The PDK used here is ASAP7 with modified .lib files: the timing, capacitance and power values were changed, while the .lef, .gds and wire RC files are unchanged. All results below are for the modified .lib, and differ from what the original PDK gives.

==> src/rtl/miriscv_pkg.sv <==
// Shared encodings for the miriscv load/store unit: access sizes, LSU FSM states, defaults.
package miriscv_pkg;

  localparam int unsigned XLEN = 32;
  localparam int unsigned MEM_LATENCY_DEFAULT = 1;

  localparam logic [2:0] LDST_B  = 3'd0;
  localparam logic [2:0] LDST_H  = 3'd1;
  localparam logic [2:0] LDST_W  = 3'd2;
  localparam logic [2:0] LDST_BU = 3'd4;
  localparam logic [2:0] LDST_HU = 3'd5;

  typedef enum logic [1:0] {
    LSU_IDLE = 2'd0,
    LSU_BUSY = 2'd1,
    LSU_DONE = 2'd2
  } lsu_state_e;

endpackage

==> src/rtl/miriscv_lsu_chk.sv <==
// Combinational legality/alignment check and store-data masking for one LSU access.
// Alignment checking is compiled in only when MIRISCV_LSU_MISALIGN_CHECK_EN is defined.
module miriscv_lsu_chk
  import miriscv_pkg::*;
(
  input  logic [2:0]      size,
  input  logic            we,
  input  logic [1:0]      addr_lo,
  input  logic [XLEN-1:0] store_data,
  output logic            illegal,
  output logic            misaligned,
  output logic [3:0]      byte_mask,
  output logic [XLEN-1:0] store_data_masked
);

  // Unsigned sizes exist only for loads; codes 3, 6 and 7 are never legal.
  always_comb begin
    illegal = 1'b0;
    case (size)
      LDST_B, LDST_H, LDST_W: illegal = 1'b0;
      LDST_BU, LDST_HU:       illegal = we;
      default:                illegal = 1'b1;
    endcase
  end

`ifdef MIRISCV_LSU_MISALIGN_CHECK_EN
  always_comb begin
    misaligned = 1'b0;
    if ((size == LDST_H) || (size == LDST_HU))
      misaligned = addr_lo[0];
    else if (size == LDST_W)
      misaligned = (addr_lo != 2'b00);
  end
`else
  logic unused_addr_lo;
  assign unused_addr_lo = ^addr_lo;
  assign misaligned     = 1'b0;
`endif

  always_comb begin
    byte_mask = 4'b1111;
    case (size[1:0])
      2'd0:    byte_mask = 4'b0001;
      2'd1:    byte_mask = 4'b0011;
      default: byte_mask = 4'b1111;
    endcase
  end

  assign store_data_masked = store_data & {{8{byte_mask[3]}}, {8{byte_mask[2]}},
                                           {8{byte_mask[1]}}, {8{byte_mask[0]}}};

endmodule

==> src/rtl/miriscv_lsu.sv <==
// Load/store unit: checks each access, drives the data-memory bus for MEM_LATENCY cycles and
// stalls the pipeline until the result is captured. Optional macro: MIRISCV_LSU_MISALIGN_CHECK_EN.
module miriscv_lsu
  import miriscv_pkg::*;
#(
  parameter int unsigned MEM_LATENCY = MEM_LATENCY_DEFAULT,
  parameter int unsigned CNT_W       = 4
) (
  input  logic            clk,
  input  logic            reset,
  input  logic            lsu_req_i,
  input  logic            lsu_we_i,
  input  logic [2:0]      lsu_size_i,
  input  logic [XLEN-1:0] lsu_addr_i,
  input  logic [XLEN-1:0] lsu_data_i,
  output logic [XLEN-1:0] lsu_data_o,
  output logic            lsu_exc_o,
  output logic            stall_req_o,
  output logic            mem_req_o,
  output logic            mem_we_o,
  output logic [2:0]      mem_size_o,
  output logic [XLEN-1:0] mem_addr_o,
  output logic [XLEN-1:0] mem_data_o,
  input  logic [XLEN-1:0] mem_data_i
);

  lsu_state_e       state, state_next;
  logic [CNT_W-1:0] cnt, cnt_next;
  logic             mem_req_next, mem_we_next;
  logic [2:0]       mem_size_next;
  logic [XLEN-1:0]  mem_addr_next, mem_data_next, lsu_data_next;

  logic             illegal, misaligned;
  logic [3:0]       unused_store_be;
  logic [XLEN-1:0]  store_data_masked;

  miriscv_lsu_chk u_chk (
    .size              (lsu_size_i),
    .we                (lsu_we_i),
    .addr_lo           (lsu_addr_i[1:0]),
    .store_data        (lsu_data_i),
    .illegal           (illegal),
    .misaligned        (misaligned),
    .byte_mask         (unused_store_be),
    .store_data_masked (store_data_masked)
  );

  // Next-state, bus register updates and the combinational stall/exception outputs.
  always_comb begin
    state_next    = state;
    cnt_next      = cnt;
    mem_req_next  = mem_req_o;
    mem_we_next   = mem_we_o;
    mem_size_next = mem_size_o;
    mem_addr_next = mem_addr_o;
    mem_data_next = mem_data_o;
    lsu_data_next = lsu_data_o;
    lsu_exc_o     = 1'b0;
    stall_req_o   = 1'b0;

    case (state)
      LSU_IDLE: begin
        if (lsu_req_i) begin
          if (illegal || misaligned) begin
            lsu_exc_o = 1'b1;
          end else begin
            stall_req_o   = 1'b1;
            mem_req_next  = 1'b1;
            mem_we_next   = lsu_we_i;
            mem_size_next = lsu_size_i;
            mem_addr_next = lsu_addr_i;
            mem_data_next = store_data_masked;
            cnt_next      = CNT_W'(MEM_LATENCY - 1);
            state_next    = LSU_BUSY;
          end
        end
      end
      LSU_BUSY: begin
        stall_req_o = 1'b1;
        if (cnt == '0) begin
          if (!mem_we_o)
            lsu_data_next = mem_data_i;
          mem_req_next = 1'b0;
          mem_we_next  = 1'b0;
          state_next   = LSU_DONE;
        end else begin
          cnt_next = cnt - CNT_W'(1);
        end
      end
      // The core retires here; its still-asserted request is the same instruction.
      LSU_DONE: state_next = LSU_IDLE;
      default:  state_next = LSU_IDLE;
    endcase
  end

  always_ff @(posedge clk or posedge reset) begin
    if (reset) begin
      state      <= LSU_IDLE;
      cnt        <= '0;
      mem_req_o  <= 1'b0;
      mem_we_o   <= 1'b0;
      mem_size_o <= 3'd0;
      mem_addr_o <= '0;
      mem_data_o <= '0;
      lsu_data_o <= '0;
    end else begin
      state      <= state_next;
      cnt        <= cnt_next;
      mem_req_o  <= mem_req_next;
      mem_we_o   <= mem_we_next;
      mem_size_o <= mem_size_next;
      mem_addr_o <= mem_addr_next;
      mem_data_o <= mem_data_next;
      lsu_data_o <= lsu_data_next;
    end
  end

endmodule

==> config.mk <==
export PLATFORM = asap7
export DESIGN_NAME = miriscv_lsu
export DESIGN_NICKNAME = d
export VERILOG_FILES = /design/src/rtl/miriscv_pkg.sv /design/src/rtl/miriscv_lsu_chk.sv /design/src/rtl/miriscv_lsu.sv
export SDC_FILE = /design/constraint.sdc
export NUM_CORES = 1
export LEC_CHECK = 0
export BUFFER_PORTS_ARGS = -buffer_cell BUFx4_ASAP7_75t_R
export CAP_MARGIN = 15
export CORE_MARGIN = 1.5
export CORE_UTILIZATION = 40
export CORNER = TC
export CTS_CLUSTER_DIAMETER = 8
export DETAILED_ROUTE_END_ITERATION = 7
export GPL_TIMING_DRIVEN = 0
export PLACE_DENSITY_LB_ADDON = 0.08
export SLEW_MARGIN = 20
export SYNTH_ARGS = -nofsm -noshare
export SYNTH_HDL_FRONTEND = slang
export SYNTH_SLANG_ARGS = --single-unit
export TC_NLDM_LIB_FILES = /design/modified/asap7sc7p5t_AO_RVT_TT_nldm_211120.lib /design/modified/asap7sc7p5t_INVBUF_RVT_TT_nldm_220122.lib /design/modified/asap7sc7p5t_OA_RVT_TT_nldm_211120.lib /design/modified/asap7sc7p5t_SIMPLE_RVT_TT_nldm_211120.lib /design/modified/asap7sc7p5t_SEQ_RVT_TT_nldm_220123.lib
==> constraint.sdc <==
# times in ps, capacitances in fF
create_clock -name clk -period 480 [get_ports clk]
set_clock_uncertainty 5 [all_clocks]
set_input_delay 48 -clock clk [delete_from_list [all_inputs] [get_ports clk]]
set_output_delay 48 -clock clk [all_outputs]
set_load 3 [all_outputs]
==> asap7_excerpts/config.mk <==
# From asap7/config.mk (excerpt)
# The design's config.mk overrides what is set with ?=.
export DONT_USE_CELLS          = *x1p*_ASAP7* *xp*_ASAP7*
export DONT_USE_CELLS          += SDF* ICG*
export PLACE_DENSITY ?= 0.60
export MIN_ROUTING_LAYER       ?= M2
export MIN_CLK_ROUTING_LAYER   ?= M4
export MAX_ROUTING_LAYER       ?= M7
==> asap7_excerpts/tech.lef <==
# From asap7/lef/asap7_tech_1x_201209.lef (excerpt)
LAYER M1
  TYPE ROUTING ;
  DIRECTION VERTICAL ;
  PITCH 0.036 ;
  WIDTH 0.018 ;
END M1
LAYER M2
  TYPE ROUTING ;
  DIRECTION HORIZONTAL ;
  WIDTH 0.018 ;
  PITCH 0.045 0.036 ;
END M2
LAYER M3
  TYPE ROUTING ;
  DIRECTION VERTICAL ;
  PITCH 0.036 ;
  WIDTH 0.018 ;
END M3
LAYER M4
  TYPE ROUTING ;
  DIRECTION HORIZONTAL ;
  PITCH 0.048 ;
  WIDTH 0.024 ;
END M4
LAYER M5
  TYPE ROUTING ;
  DIRECTION VERTICAL ;
  PITCH 0.048 ;
  WIDTH 0.024 ;
END M5
LAYER M6
  TYPE ROUTING ;
  DIRECTION HORIZONTAL ;
  PITCH 0.064 ;
  WIDTH 0.032 ;
END M6
LAYER M7
  TYPE ROUTING ;
  DIRECTION VERTICAL ;
  PITCH 0.064 ;
  WIDTH 0.032 ;
  TYPE ROUTING ;
  DIRECTION VERTICAL ;
END M7
# From asap7/lef/asap7sc7p5t_28_R_1x_220121a.lef (excerpt)
SITE asap7sc7p5t
  CLASS CORE ;
  SIZE 0.054 BY 0.270 ;
END asap7sc7p5t
==> asap7_excerpts/setRC.tcl <==
# From asap7/setRC.tcl (excerpt)
# Resistance in kohm and capacitance in fF, per um of wire. Final timing uses extracted values instead.
set_layer_rc -layer M2 -resistance 4.62311E-02 -capacitance 1.84542E-01
set_layer_rc -layer M3 -resistance 3.63251E-02 -capacitance 1.53955E-01
set_layer_rc -layer M4 -resistance 2.03083E-02 -capacitance 1.89434E-01
set_layer_rc -layer M5 -resistance 1.93005E-02 -capacitance 1.71593E-01
set_layer_rc -layer M6 -resistance 1.18619E-02 -capacitance 1.76146E-01
set_layer_rc -layer M7 -resistance 1.25311E-02 -capacitance 1.47030E-01
set_wire_rc -signal -resistance 3.23151E-02 -capacitance 1.73323E-01
set_wire_rc -clock -resistance 5.13971E-02 -capacitance 1.44549E-01
==> asap7_excerpts/modified/cells.lib <==
/* modified .lib: these are not the original PDK's values */
/* Excerpt of the modified library that the flow read. It holds, for a selection of cell families,
   the type with the most instances after synthesis (run 1). Some cells of the worst setup path
   after layout (run 1) are included. Delay tables are given for some arcs of that path, cut to the
   rows and columns near its slews and loads. The other tables are samples, cut to their first index
   points. All files have the units and conditions of the first. Other cells, attributes and tables
   are omitted. */
/* /design/modified/asap7sc7p5t_AO_RVT_TT_nldm_211120.lib (modified) */
library (asap7sc7p5t_AO_RVT_TT_nldm_211120) {
  delay_model : table_lookup;
  capacitive_load_unit (1,ff);
  leakage_power_unit : "1pW";
  time_unit : "1ps";
  voltage_unit : "1V";
  nom_voltage : 0.7;
  lu_table_template (delay_template_7x7_x1) {
    variable_1 : input_net_transition;
    variable_2 : total_output_net_capacitance;
  }
  cell (AO21x2_ASAP7_75t_R) {
    area : 0.10206;
    leakage_power () {
      value : 292.427;
    }
    pin (Y) {
      direction : output;
      function : "(A1 * A2) + (B)";
      timing () {
        related_pin : "A1";
        timing_sense : positive_unate;
        timing_type : combinational;
        cell_rise (delay_template_7x7_x1) {
          index_1 ("5, 10");
          index_2 ("1.44, 2.88");
          values ( \
            "28.8036, 34.0005", \
            "30.4307, 35.6186" \
          );
        }
      }
    }
    pin (A1) {
      direction : input;
      capacitance : 0.545212;
    }
    pin (A2) {
      direction : input;
      capacitance : 0.560364;
    }
    pin (B) {
      direction : input;
      capacitance : 0.560997;
    }
  }
}
/* /design/modified/asap7sc7p5t_INVBUF_RVT_TT_nldm_220122.lib (modified) */
library (asap7sc7p5t_INVBUF_RVT_TT_nldm_211120) {
  lu_table_template (delay_template_7x7_x1) {
    variable_1 : input_net_transition;
    variable_2 : total_output_net_capacitance;
  }
  power_lut_template (power_template_7x7_x1) {
    variable_1 : input_transition_time;
    variable_2 : total_output_net_capacitance;
  }
  cell (BUFx2_ASAP7_75t_R) {
    area : 0.0729;
    leakage_power () {
      value : 148.704;
    }
    pin (Y) {
      direction : output;
      function : "A";
    }
    pin (A) {
      direction : input;
      capacitance : 0.438109;
    }
  }
  cell (BUFx3_ASAP7_75t_R) {
    area : 0.08748;
    pin (Y) {
      direction : output;
      function : "A";
      timing () {
        related_pin : "A";
        timing_sense : positive_unate;
        timing_type : combinational;
        cell_fall (delay_template_7x7_x1) {
          index_1 ("20, 40, 80");
          index_2 ("5.76, 11.52");
          values ( \
            "29.3714, 36.1999", \
            "36.1388, 43.1711", \
            "45.5628, 52.8356" \
          );
        }
      }
    }
    pin (A) {
      direction : input;
      capacitance : 0.516264;
    }
  }
  cell (BUFx4_ASAP7_75t_R) {
    area : 0.10206;
    pin (Y) {
      direction : output;
      function : "A";
      timing () {
        related_pin : "A";
        timing_sense : positive_unate;
        timing_type : combinational;
        cell_rise (delay_template_7x7_x1) {
          index_1 ("10, 20, 40");
          index_2 ("2.88, 5.76, 11.52");
          values ( \
            "26.6792, 30.8717, 37.6265", \
            "30.426, 34.4247, 41.2635", \
            "37.3911, 41.3904, 48.2603" \
          );
        }
      }
    }
    pin (A) {
      direction : input;
      capacitance : 0.441776;
    }
  }
  cell (INVx1_ASAP7_75t_R) {
    area : 0.04374;
    leakage_power () {
      value : 103.341;
    }
    pin (Y) {
      direction : output;
      function : "!A";
      timing () {
        related_pin : "A";
        timing_sense : negative_unate;
        timing_type : combinational;
        cell_rise (delay_template_7x7_x1) {
          index_1 ("5, 10, 20");
          index_2 ("0.72, 1.44, 2.88");
          values ( \
            "11.7422, 16.7301, 26.4783", \
            "14.7889, 19.747, 29.4319", \
            "19.7084, 25.9566, 35.9798" \
          );
        }
      }
      internal_power () {
        related_pin : "A";
        rise_power (power_template_7x7_x1) {
          index_1 ("5, 10");
          index_2 ("0.72, 1.44");
          values ( \
            "0.115497, 0.118519", \
            "0.110425, 0.113276" \
          );
        }
      }
    }
    pin (A) {
      direction : input;
      capacitance : 0.526939;
    }
  }
}
/* /design/modified/asap7sc7p5t_OA_RVT_TT_nldm_211120.lib (modified) */
library (asap7sc7p5t_OA_RVT_TT_nldm_211120) {
  lu_table_template (delay_template_7x7_x1) {
    variable_1 : input_net_transition;
    variable_2 : total_output_net_capacitance;
  }
  power_lut_template (power_template_7x7_x1) {
    variable_1 : input_transition_time;
    variable_2 : total_output_net_capacitance;
  }
  cell (OA21x2_ASAP7_75t_R) {
    area : 0.10206;
    leakage_power () {
      value : 197.382;
    }
    pin (Y) {
      direction : output;
      function : "(A1 * B) + (A2 * B)";
      timing () {
        related_pin : "A1";
        timing_sense : positive_unate;
        timing_type : combinational;
        cell_rise (delay_template_7x7_x1) {
          index_1 ("5, 10");
          index_2 ("1.44, 2.88, 5.76");
          values ( \
            "22.7177, 26.6897, 33.5838", \
            "24.3557, 28.3251, 35.2106" \
          );
        }
      }
      internal_power () {
        related_pin : "B";
        when : "(!A1 * A2)";
        rise_power (power_template_7x7_x1) {
          index_1 ("5, 10, 20");
          index_2 ("1.44, 2.88, 5.76");
          values ( \
            "0.173348, 0.181725, 0.190224", \
            "0.169653, 0.177777, 0.186493", \
            "0.165476, 0.169238, 0.178704" \
          );
        }
      }
    }
    pin (A1) {
      direction : input;
      capacitance : 0.565778;
    }
    pin (A2) {
      direction : input;
      capacitance : 0.596589;
    }
    pin (B) {
      direction : input;
      capacitance : 0.584107;
    }
  }
}
/* /design/modified/asap7sc7p5t_SIMPLE_RVT_TT_nldm_211120.lib (modified) */
library (asap7sc7p5t_SIMPLE_RVT_TT_nldm_211120) {
  lu_table_template (delay_template_7x7_x1) {
    variable_1 : input_net_transition;
    variable_2 : total_output_net_capacitance;
  }
  cell (AND3x1_ASAP7_75t_R) {
    area : 0.08748;
    leakage_power () {
      value : 188.421;
    }
    pin (Y) {
      direction : output;
      function : "(A * B * C)";
      timing () {
        related_pin : "A";
        timing_sense : positive_unate;
        timing_type : combinational;
        cell_rise (delay_template_7x7_x1) {
          index_1 ("5, 10");
          index_2 ("0.72, 1.44");
          values ( \
            "34.6071, 40.5832", \
            "36.6544, 42.7053" \
          );
        }
      }
    }
    pin (A) {
      direction : input;
      capacitance : 0.62514;
    }
    pin (B) {
      direction : input;
      capacitance : 0.586196;
    }
    pin (C) {
      direction : input;
      capacitance : 0.585427;
    }
  }
  cell (NAND2x1_ASAP7_75t_R) {
    area : 0.08748;
    leakage_power () {
      value : 138.678;
    }
    pin (Y) {
      direction : output;
      function : "(!A) + (!B)";
      timing () {
        related_pin : "A";
        timing_sense : negative_unate;
        timing_type : combinational;
        cell_rise (delay_template_7x7_x1) {
          index_1 ("20, 40");
          index_2 ("0.72, 1.44, 2.88");
          values ( \
            "15.7507, 18.7545, 24.5881", \
            "21.3315, 25.3203, 32.1452" \
          );
        }
      }
    }
    pin (A) {
      direction : input;
      capacitance : 1.00999;
    }
    pin (B) {
      direction : input;
      capacitance : 1.01014;
    }
  }
  cell (NOR3x2_ASAP7_75t_R) {
    area : 0.2916;
    leakage_power () {
      value : 389.734;
    }
    pin (Y) {
      direction : output;
      function : "(!A * !B * !C)";
      timing () {
        related_pin : "A";
        timing_sense : negative_unate;
        timing_type : combinational;
        cell_rise (delay_template_7x7_x1) {
          index_1 ("5, 10, 20");
          index_2 ("1.44, 2.88");
          values ( \
            "16.1573, 21.3473", \
            "18.4642, 23.6268", \
            "22.8296, 28.762" \
          );
        }
      }
    }
    pin (A) {
      direction : input;
      capacitance : 2.44982;
    }
    pin (B) {
      direction : input;
      capacitance : 2.39581;
    }
    pin (C) {
      direction : input;
      capacitance : 2.2101;
    }
  }
  cell (OR2x2_ASAP7_75t_R) {
    area : 0.08748;
    leakage_power () {
      value : 231.286;
    }
    pin (Y) {
      direction : output;
      function : "(A) + (B)";
    }
    pin (A) {
      direction : input;
      capacitance : 0.435777;
    }
    pin (B) {
      direction : input;
      capacitance : 0.447857;
    }
  }
  cell (OR3x1_ASAP7_75t_R) {
    area : 0.08748;
    pin (Y) {
      direction : output;
      function : "(A) + (B) + (C)";
      timing () {
        related_pin : "C";
        timing_sense : positive_unate;
        timing_type : combinational;
        cell_fall (delay_template_7x7_x1) {
          index_1 ("20, 40");
          index_2 ("0.72, 1.44, 2.88, 5.76");
          values ( \
            "28.6695, 31.974, 37.4255, 46.8978", \
            "32.0624, 35.3994, 40.8887, 50.3343" \
          );
        }
      }
    }
    pin (A) {
      direction : input;
      capacitance : 0.508698;
    }
    pin (B) {
      direction : input;
      capacitance : 0.475633;
    }
    pin (C) {
      direction : input;
      capacitance : 0.475879;
    }
  }
  cell (TIEHIx1_ASAP7_75t_R) {
    area : 0.04374;
    leakage_power () {
      value : 1.81504;
    }
    pin (H) {
      direction : output;
      function : "1";
    }
  }
}
/* /design/modified/asap7sc7p5t_SEQ_RVT_TT_nldm_220123.lib (modified) */
library (asap7sc7p5t_SEQ_RVT_TT_nldm_220123) {
  lu_table_template (delay_template_7x7) {
    variable_1 : input_net_transition;
    variable_2 : total_output_net_capacitance;
  }
  power_lut_template (passive_power_template_7x1) {
    variable_1 : input_transition_time;
  }
  cell (DFFASRHQNx1_ASAP7_75t_R) {
    area : 0.37908;
    leakage_power () {
      value : 326.067;
    }
    pin (QN) {
      direction : output;
      function : "IQN";
      timing () {
        related_pin : "CLK";
        timing_sense : non_unate;
        timing_type : rising_edge;
        cell_rise (delay_template_7x7) {
          index_1 ("20, 40, 80");
          index_2 ("0.72, 1.44, 2.88");
          values ( \
            "83.4218, 91.1211, 103.739", \
            "91.6789, 99.3546, 111.989", \
            "103.362, 111.05, 123.684" \
          );
        }
      }
    }
    pin (CLK) {
      direction : input;
      capacitance : 0.407351;
      internal_power () {
        when : "(!D * !RESETN * !SETN * !QN)";
        rise_power (passive_power_template_7x1) {
          index_1 ("5, 10");
          values ( \
            "0.240313, 0.237697" \
          );
        }
      }
    }
    pin (D) {
      direction : input;
      capacitance : 0.494278;
    }
    pin (RESETN) {
      direction : input;
      capacitance : 0.651015;
    }
    pin (SETN) {
      direction : input;
      capacitance : 0.949916;
    }
    ff (IQN,IQNN) {
      clear : "!SETN";
      clocked_on : "CLK";
      next_state : "!D";
      preset : "!RESETN";
    }
  }
}
# results with the modified .lib
---- Use of the excerpt's cells after synthesis (run 1) ----
cells by type
  cell type         count  area of all instances (um^2)
  DFFASRHQNx1       107    40.562
  INVx1             104    4.549
  OA21x2            78     7.961
  OR2x2             42     3.674
  NAND2x1           40     3.499
  AND3x1            25     2.187
  AO21x2            21     2.143
  BUFx2             13     0.948
  BUFx3             7      0.612
  OR3x1             5      0.437
  NOR3x2            1      0.292
  TIEHIx1           1      0.044
  other types (16)  28     3.368
  total             472    70.276

---- Slew, load and delay along the final worst setup path (run 1) ----
With extracted wires. A load is pins plus wire; the timer also models wire resistance, so a delay can differ from the table's value at that load.
start of the path
  path type ............................... register to output
  clock arrival at the launching flip-flop .. 66.0 ps
arc by arc
  cell type    pins       edge in and out  input wire delay (ps)  input slew (ps)  load (fF)  arc delay (ps)  output arrival (ps)
  DFFASRHQNx1  CLK to QN  rise to rise     0.0                    27.5             0.52       84.4            150.4
  BUFx2        A to Y     rise to rise     0.0                    24.6             6.02       34.7            185.1
  NAND3x2      A to Y     rise to fall     0.7                    32.7             4.53       18.8            204.6
  OR3x1        C to Y     fall to fall     0.7                    25.3             2.40       36.4            241.7
  BUFx2        A to Y     fall to fall     0.2                    22.1             7.25       36.5            278.4
  BUFx3        A to Y     fall to fall     0.4                    32.1             7.86       35.3            314.1
  NAND2x1      A to Y     fall to rise     1.0                    25.4             0.46       16.1            331.2
  BUFx4        A to Y     rise to rise     0.0                    15.7             3.70       29.7            361.0
end of the path
  arrival time ............................ 361.6 ps
  data required time ...................... 427.0 ps
  slack ................................... 65.4 ps

# results with the modified .lib
==> run summary, run 1 <==
status = complete, no violations
# rows = 48
WL final = 1786 um
master of the slowest instance on the critical path = DFFASRHQNx1
mapped cell area = 70.28 sq um
sequential share of power = 33.2%
# setup viols final = 0
All-Layer GR Usage = 8.229%
post-synthesis compound-gate area fraction = 16.31%
first-pass GRT wire length = 2779 um
main combinational cell family by area after synthesis = compound AO/OA/AOI/OAI gates
vias per std cell = 5.860
CTS Sinks = 107
Starting Density = 40.99%
DP HPWL = 1428 um
DRT Pass-1 Iters = 3
critical path capture point type = output pin
PnR worst setup slack = 65.45 ps
via count = 5473
register area share after synthesis = 57.72%
Worst Hold Class = in -> reg
Pleak = 101.9 nW
worst stage delay on the critical path = 84 ps
Max Slew Vio Count = 0
area grow syn2layout = 48.13%
total grt overflow = 0
antenna-violating nets left = 0
H-tree depth = 3
Gate Count Post-Synth = 472
adder-cell share of the synthesized area = 0%
crit-path max FO = 10
cell mode on critical path = BUFx2
Final Hold Viols = 0
TritonCTS clock tree = built
r2r endpoint = lsu_data_o[25]$_DFFE_PP0P_
CP Launch Type = register
Critical Path Stages = 7
vias in the first global route = 5321
synth unique cells = 28
die area = 264.2 sq um
switching share of power = 36.02%
crit path from = state[1]$_DFFE_PP0P_
Max Clk Rate = 2.412 GHz
Cell Int Power = 0.0008615 W
crit path to = stall_req_o
WS Path Type = reg -> out
worst path required time = 427 ps
peak supply drop = 0.002856 V
RSZ-0062 raised after global routing = false
worst skew pair latency = 66 ps
DR WL/cell = 1.912 um
ANT cells = 0
CP Buf/Inv Count = 4
root buffer cell = BUFx4
register bit total from synthesis = 107
Reg clk slew, reported paths = 30 ps
max_cap viols = 0
Sw Pwr = 0.0004851 W
worst slew pin tran = 85.45 ps
largest net degree at the start of global routing = 30
Max clock buf depth = 2
Syn. warnings = 1
simple-gate share of the synthesized area = 15.77%
top-level I/O count = 206
worst path arrival time = 362 ps
Syn Area/Cell = 0.1489 sq um
share of cells above drive strength 1 = 52.03%
Slew headroom = 73.30%
Worst R2R Start = state[1]$_DFFE_PP0P_
# resized after CTS = 0
DRT iter0 DRCs = 81
kind of cell adding the most delay to the critical path = buffers and inverters
R2R depth = 7
hold path cells = 3
Final Util = 60.71%
setup slack, reg-to-reg = 141 ps
critical-path cell list = BUFx2, NAND3x2, OR3x1, BUFx2, BUFx3, NAND2x1, BUFx4
XOR/XNOR Fraction of Synth Area = 0%
CTS Buf Count = 9
Comb power frac = 57.5%
worst slack, placed = 136.6 ps
Clock Power Share = 9.4%
Final nets = 936
Die X = 16.25 um
min cycle time layout = 414.6 ps
P per Cell Area = 12940 nW/um^2
CORE AREA = 171.5 sq um
final period utilization = 86.37%
DRC = 0
Die Y = 16.25 um
routability cong. = 0.5734
IO Port Bufs = 205
## kinds of logic (layout without fill, tap and decap cells)
group / after synthesis / count (layout)
and+or+nand+nor: 121 / 121
buffers and inverters: 132 / 392
AOI/OAI and AO/OA: 111 / 111
other: 1 / 107
DFF: 107 / 107
## timing repair
action                     in CTS  in global routing
hold endpoints to repair       45                  1
hold buffers                   34                  1
setup endpoints to repair       0                  0
setup buffers                   0                  0
## worst min path at each step
stage / endpoint / slack [ps] / start
finish: mem_addr_o[3]$_DFFE_PP0P_ / 7 / lsu_addr_i[3]
global route: mem_addr_o[11]$_DFFE_PP0P_ / 0.6 / lsu_addr_i[11]
CTS: mem_we_o$_DFFE_PP0P_ / 0.8 / lsu_we_i
detailed placement: lsu_data_o[6]$_DFFE_PP0P_ / 58 / reset
global placement: lsu_data_o[2]$_DFFE_PP0P_ / 76 / mem_data_i[2]
floorplan: lsu_data_o[17]$_DFFE_PP0P_ / 51 / mem_data_i[17]
## layout by cell type, fill, tap and decap left out, types with 2 or more instances in the layout
| cell | netlist | routed |
|---|---|---|
| AOI21x1 | 2 | 2 |
| INVx1 | 104 | 103 |
| BUFx4 | 0 | 214 |
| OR2x2 | 42 | 42 |
| DFFASRHQNx1 | 107 | 107 |
| INVx2 | 1 | 2 |
| BUFx4f | 2 | 5 |
| NAND2x1 | 40 | 40 |
| AND3x1 | 25 | 25 |
| TIEHIx1 | 1 | 107 |
| BUFx16f | 0 | 4 |
| AND2x2 | 3 | 3 |
| BUFx3 | 7 | 7 |
| BUFx2 | 13 | 49 |
| BUFx6f | 5 | 5 |
| OR3x1 | 5 | 5 |
| AO21x2 | 21 | 21 |
| AO21x1 | 5 | 5 |
| OA21x2 | 78 | 78 |
## tightest hold or removal path: cells and delay by family
family                 cells  cell delay, ps
buffers and inverters      1              23
AO/OA/AOI/OAI              1              17
AND/OR/NAND/NOR            1              21
## cells in the mapped netlist
cell type | number | area (sq um)
DFFASRHQNx1 | 107 | 40.56
INVx1 | 104 | 4.549
OA21x2 | 78 | 7.961
OR2x2 | 42 | 3.674
NAND2x1 | 40 | 3.499
AND3x1 | 25 | 2.187
AO21x2 | 21 | 2.143
BUFx2 | 13 | 0.9477
BUFx3 | 7 | 0.6124
AO21x1 | 5 | 0.4374
BUFx6f | 5 | 0.7290
OR3x1 | 5 | 0.4374
AND2x2 | 3 | 0.2624
AOI21x1 | 2 | 0.2333
BUFx4f | 2 | 0.2333
AND4x1 | 1 | 0.1021
AND4x2 | 1 | 0.1166
AO221x1 | 1 | 0.1458
AO22x1 | 1 | 0.1312
AOI22x1 | 1 | 0.1458
INVx2 | 1 | 0.05832
NAND3x2 | 1 | 0.2916
NOR3x2 | 1 | 0.2916
OAI21x1 | 1 | 0.1166
OAI22x1 | 1 | 0.1458
OR4x1 | 1 | 0.1021
OR5x1 | 1 | 0.1166
TIEHIx1 | 1 | 0.04374
## metal layers
layer  up-vias  global-route usage [%]  wire length (um)
M1        2056                       -                 -
M2        2930                   17.14               630
M3         343                   14.96               781
M4         140                   3.854               206
M5           4                   4.860               167
M6           0                       0                 0
M7           -                       0                 0
## power by group through the flow
stage	clock network, W	registers [W]	logic, W
floorplan	0	0.000450	0.000490
global placement	0	0.000456	0.000766
detailed placement	0	0.000455	0.000774
CTS	0.000130	0.000447	0.000783
global route	0.000137	0.000453	0.000812
finish	0.000126	0.000446	0.000774
## through the flow
step | setup TNS (ps) | total power [W] | instances | hold WS (ps) | instance area [sq um]
floorplan | 0 | 0.0009405 | 578 | 50.58 | 74.91
CTS | 0 | 0.001360 | 933 | 0.7552 | 104.0
finish | 0 | 0.001347 | 934 | 6.667 | 104.1
global route | 0 | 0.001402 | 934 | 0.5736 | 104.1
detailed placement | 0 | 0.001229 | 883 | 57.70 | 99.96
global placement | -15142 | 0.001222 | 879 | 76.12 | 98.63
## flip-flops by register name (all words and copies together) (netlist names)
signal / flops
cnt: 4
lsu_data_o: 32
mem_addr_o: 32
mem_data_o: 32
mem_req_o: 1
mem_size_o: 3
mem_we_o: 1
state: 2
## final cells by class
class                      count  area, sq um
clock buffer                  13        1.341
buffer                        27        2.522
tie                          107        4.680
sequential                   107        40.56
multi-input combinational    232        22.54
tap                           96        2.799
fill                         905        67.36
timing repair buffer         244        24.76
clock inverter                 3       0.2479
inverter                     105        4.651
Note: power is estimated with default switching activity, not from simulation.
==> run 2, diff against run 1 <==
--- a/config.mk
+++ b/config.mk
@@ -7,7 +7,6 @@
 export LEC_CHECK = 0
 export BUFFER_PORTS_ARGS = -buffer_cell BUFx4_ASAP7_75t_R
 export CAP_MARGIN = 15
-export CORE_MARGIN = 1.5
 export CORE_UTILIZATION = 40
 export CORNER = TC
 export CTS_CLUSTER_DIAMETER = 8
# results with the modified .lib
==> run summary, run 2 (same netlist as run 1, synthesis figures left out) <==
status = complete, no violations
DRT Pass-1 Iters = 4
worst skew pair latency = 66 ps
switching share of power = 35.95%
worst path arrival time = 362 ps
H-tree depth = 3
Die X = 15.25 um
setup TNS = 0 ps
cell mode on critical path = BUFx3
final period utilization = 86.52%
Max Clk Rate = 2.408 GHz
Top Usage Layer GRT = M2
largest net degree at the start of global routing = 33
# resized after CTS = 0
Cell Int Power = 0.0008579 W
min cycle time layout = 415.3 ps
max_cap viols = 0
Pleak = 100.9 nW
Design Area, Final = 103.6 sq um
antenna-violating nets left = 0
share of cells above drive strength 1 = 51.97%
kind of cell adding the most delay to the critical path = buffers and inverters
Final Util = 60.70%
peak supply drop = 0.003441 V
Max clock buf depth = 2
Total Power = 0.001340 W
total grt overflow = 0
RSZ-0062 raised after global routing = false
TritonCTS clock tree = built
CP Launch Type = register
Max Slew Vio Count = 0
CTS Sinks = 107
Comb power frac = 57.7%
Final nets = 935
DP Area = 99.64 sq um
# setup viols final = 0
first-pass GRT wire length = 2623 um
crit-path max FO = 10
M4 global-route usage = 3.212%
CP Buf/Inv Count = 4
most frequent cells in the layout = BUFx4, DFFASRHQNx1, TIEHIx1
master of the slowest instance on the critical path = DFFASRHQNx1
worst stage delay on the critical path = 85 ps
All-Layer GR Usage = 8.894%
Non-Filler Instances = 933
root buffer cell = BUFx4
vias per std cell = 5.861
Worst Hold Class = in -> reg
routability cong. = 0.5574
Reg clk slew, reported paths = 29 ps
hold buffer count at CTS = 33
top-level I/O count = 206
worst slew pin tran = 94.41 ps
sequential share of power = 33.2%
P per Cell Area = 12920 nW/um^2
biggest regs = lsu_data_o x32, mem_addr_o x32, mem_data_o x32
Starting Density = 41.15%
DRT iter0 DRCs = 80
GR Util M3 = 17.59%
Slew headroom = 70.50%
M2 GRT Util = 19.17%
leading cell type in the layout, fill and taps excluded = BUFx4
DRC = 0
Clock Power Share = 9.0%
die area = 232.7 sq um
DR WL/cell = 1.801 um
WS Path Type = reg -> out
via count = 5468
IO Port Bufs = 205
Final Hold Viols = 0
vias in the first global route = 5405
critical path capture point type = output pin
worst path required time = 427 ps
dpl cells = 882
CORE AREA = 170.8 sq um
ANT cells = 0
critical-path cell list = BUFx3, NAND3x2, OR3x1, BUFx2, BUFx3, NAND2x1, BUFx4
DP HPWL = 1315 um
Sw Pwr = 0.0004817 W
# rows = 48
area grow syn2layout = 47.49%
CTS Buf Count = 9
Die Y = 15.25 um
setup bufs post-CTS = 0
WL final = 1680 um
[run 2: cell types whose count changed in the layout (fill, tap and decap cells not counted)]
cell / delta
BUFx2: +3
BUFx4f: -2
BUFx16f: -1
INVx6: -1
[run 2: path summary, 6_finish.rpt]
path,slack (ps),endpoint,start,cells after the start
min in group asynchronous,19,mem_addr_o[11]$_DFFE_PP0P_,reset,4
worst max-delay path,65,stall_req_o,state[0]$_DFFE_PP0P_,7
worst max register to register,145,lsu_data_o[31]$_DFFE_PP0P_,state[1]$_DFFE_PP0P_,7
worst min register to register,87,lsu_data_o[4]$_DFFE_PP0P_,lsu_data_o[4]$_DFFE_PP0P_,2
max in group asynchronous,361,state[1]$_DFFE_PP0P_,reset,5
worst min-delay path,8,mem_addr_o[12]$_DFFE_PP0P_,lsu_addr_i[12],3
[run 2: area by class of cell]
cell class / instances / area [sq um]
buffer: 27 / 2.522
clock buffer: 14 / 1.327
clock inverter: 2 / 0.1312
fill: 912 / 67.11
inverter: 105 / 4.651
multi-input combinational: 232 / 22.54
sequential: 107 / 40.56
tap: 96 / 2.799
tie: 107 / 4.680
timing repair buffer: 243 / 24.44
[run 2: power groups by stage]
stage	registers, W	logic (W)	clock network (W)
2_1_floorplan	0.000450	0.000490	0
5_1_grt	0.000452	0.000806	0.000131
3_5_place_dp	0.000454	0.000770	0
3_3_place_gp	0.000456	0.000762	0
6_report	0.000445	0.000774	0.000121
4_1_cts	0.000446	0.000779	0.000123
[run 2: metal layers]
layer,part of all wire [%],wire length [um]
M2,36,610
M3,47,796
M4,9.8,165
M5,6.4,107
M6,0,0
M7,0,0
[run 2: tightest hold or removal path, cell delays in order]
cell and delay (ps):
BUFx4 22, OR2x2 21, OA21x2 17
[run 2: per-stage QoR]
stage               setup WS, ps  hold slack, ps
floorplan                  6.281           50.58
global placement          -151.5           76.02
detailed placement         137.8           64.73
CTS                        60.56          0.1936
global route               46.03           1.806
finish                     64.72           7.871
==> run 3, diff against run 2 <==
--- a/config.mk
+++ b/config.mk
@@ -9,6 +9,7 @@
 export CAP_MARGIN = 15
 export CORE_UTILIZATION = 40
 export CORNER = TC
+export CTS_BUF_LIST = BUFx4_ASAP7_75t_R
 export CTS_CLUSTER_DIAMETER = 8
 export DETAILED_ROUTE_END_ITERATION = 7
 export GPL_TIMING_DRIVEN = 0
@@ -16,5 +17,7 @@
 export SLEW_MARGIN = 20
 export SYNTH_ARGS = -nofsm -noshare
 export SYNTH_HDL_FRONTEND = slang
+export SYNTH_HIERARCHICAL = 1
+export SYNTH_MINIMUM_KEEP_SIZE = 0
 export SYNTH_SLANG_ARGS = --single-unit
 export TC_NLDM_LIB_FILES = /design/modified/asap7sc7p5t_AO_RVT_TT_nldm_211120.lib /design/modified/asap7sc7p5t_INVBUF_RVT_TT_nldm_220122.lib /design/modified/asap7sc7p5t_OA_RVT_TT_nldm_211120.lib /design/modified/asap7sc7p5t_SIMPLE_RVT_TT_nldm_211120.lib /design/modified/asap7sc7p5t_SEQ_RVT_TT_nldm_220123.lib
# results with the modified .lib
==> run summary, run 3 <==
Pleak = 115.0 nW
worst path arrival time = 409 ps
M4 WL = 173 um
share of cells above drive strength 1 = 48.61%
Final Util = 57.20%
die area = 271.6 sq um
Final Hold Viols = 0
min-delay src = lsu_addr_i[30]
WL final = 1932 um
worst slew pin tran = 85.68 ps
biggest regs = lsu_data_o x32, mem_addr_o x32, mem_data_o x32
ANT cells = 0
top-level I/O count = 206
Syn Area/Cell = 0.1493 sq um
via count = 6220
WS Path Type = reg -> out
min cycle time layout = 462.1 ps
Slew headroom = 73.23%
leading cell type in the layout, fill and taps excluded = BUFx4
Final nets = 1034
crit-path max FO = 10
# setup viols final = 0
Syn. warnings = 33
Max Clk Rate = 2.164 GHz
hold path cells = 3
Design Area, Final = 118.0 sq um
DP HPWL = 1487 um
r2r endpoint = mem_addr_o[12]$_DFFE_PP0P_
Worst Hold Class = in -> reg
R2R depth = 5
setup bufs post-CTS = 0
P per Cell Area = 12510 nW/um^2
Max Slew Vio Count = 0
DRC = 0
All-Layer GR Usage = 8.902%
TritonCTS clock tree = built
first-pass GRT wire length = 3090 um
wl on M2 = 725 um
most frequent cells in the layout = BUFx4, INVx1, DFFASRHQNx1, TIEHIx1, BUFx2
mapped cell area = 83.88 sq um
total grt overflow = 0
PnR worst setup slack = 17.91 ps
Starting Density = 40.65%
Max clock buf depth = 2
Die Y = 16.48 um
largest net degree at the start of global routing = 33
CORE AREA = 206.3 sq um
worst path required time = 427 ps
DR WL/cell = 1.854 um
status = complete, no violations
DP Area = 112.7 sq um
vias per std cell = 5.969
critical path capture point type = output pin
antenna-violating nets left = 0
Gate Count Post-Synth = 562
Worst R2R Start = state[0]$_DFFE_PP0P_
CP Launch Type = register
# rows = 53
Die X = 16.48 um
worst slack, placed = 100.9 ps
max_cap viols = 0
H-tree depth = 3
CTS Buf Count = 9
worst skew pair latency = 68 ps
area grow syn2layout = 40.69%
Reg clk slew, reported paths = 32 ps
CTS Sinks = 107
Hold EP = mem_addr_o[30]$_DFFE_PP0P_
peak supply drop = 0.002830 V
routability cong. = 0.5538
DRT Pass-1 Iters = 4
DRT iter0 DRCs = 95
vias in the first global route = 6409
setup slack, reg-to-reg = 105 ps
RSZ-0062 raised after global routing = false
routed wl M3 = 916 um
root buffer cell = BUFx4
IO Port Bufs = 197
final period utilization = 96.27%
run 3: critical path, stage by stage, from the launching register on:
cell and delay (ps):
DFFASRHQNx1 122, AND3x1 72, BUFx2 45, BUFx2 43, OA21x2 29, BUFx4 28
run 3: repair_timing:
item / CTS / global route
hold buffers: 53 / 0
hold endpoints to repair: 58 / 0
resized for setup: 0 / 0
run 3: worst max-delay path by stage:
stage,endpoint,start,slack [ps],cells past startpoint
detailed placement,mem_we_o$_DFFE_PP0P_,lsu_size_i[1],101,8
global placement,mem_data_o[1]$_DFFE_PP0P_,reset,-162,2
finish,lsu_exc_o,state[0]$_DFFE_PP0P_,18,5
global route,lsu_exc_o,state[0]$_DFFE_PP0P_,2,5
floorplan,cnt[0]$_DFFE_PP0P_,reset,6,1
CTS,lsu_exc_o,state[0]$_DFFE_PP0P_,16,5
run 3: cell type report:
type,count,area (sq um)
plain buffers,58,5.613
clock buffers,9,0.9185
clock inverters,7,0.5540
fillers,1112,88.31
inverters,141,6.226
multi-input cells,253,31.39
flip-flops and latches,107,40.56
well taps,106,3.091
tie cells,108,4.724
repair buffers,253,24.93
run 3: through the flow:
| stage | power [W] | instances | hold WS, ps | TNS (ps) |
|---|---|---|---|---|
| detailed placement | 0.001364 | 973 | 60.31 | 0 |
| finish | 0.001477 | 1042 | 10.38 | 0 |
| global placement | 0.001356 | 970 | 68.12 | -16899 |
| global route | 0.001536 | 1042 | 3.084 | 0 |
| CTS | 0.001489 | 1042 | 6.988 | 0 |
| floorplan | 0.001071 | 667 | 50.59 | 0 |
run 3: where the power goes:
group          switching [W]  internal (W)
clock network      0.0000821     0.0000402
logic               0.000426      0.000466
registers          0.0000518      0.000411
total               0.000560      0.000917
run 3: layer usage:
metal  up-vias  GRT usage [%]  part of all wire [%]
M1        2426              -                     -
M2        3299          19.55                    38
M3         366          17.66                    47
M4         129          3.119                   9.0
M5           0          3.448                   6.0
M6           0              0                     0
M7           -              0                     0
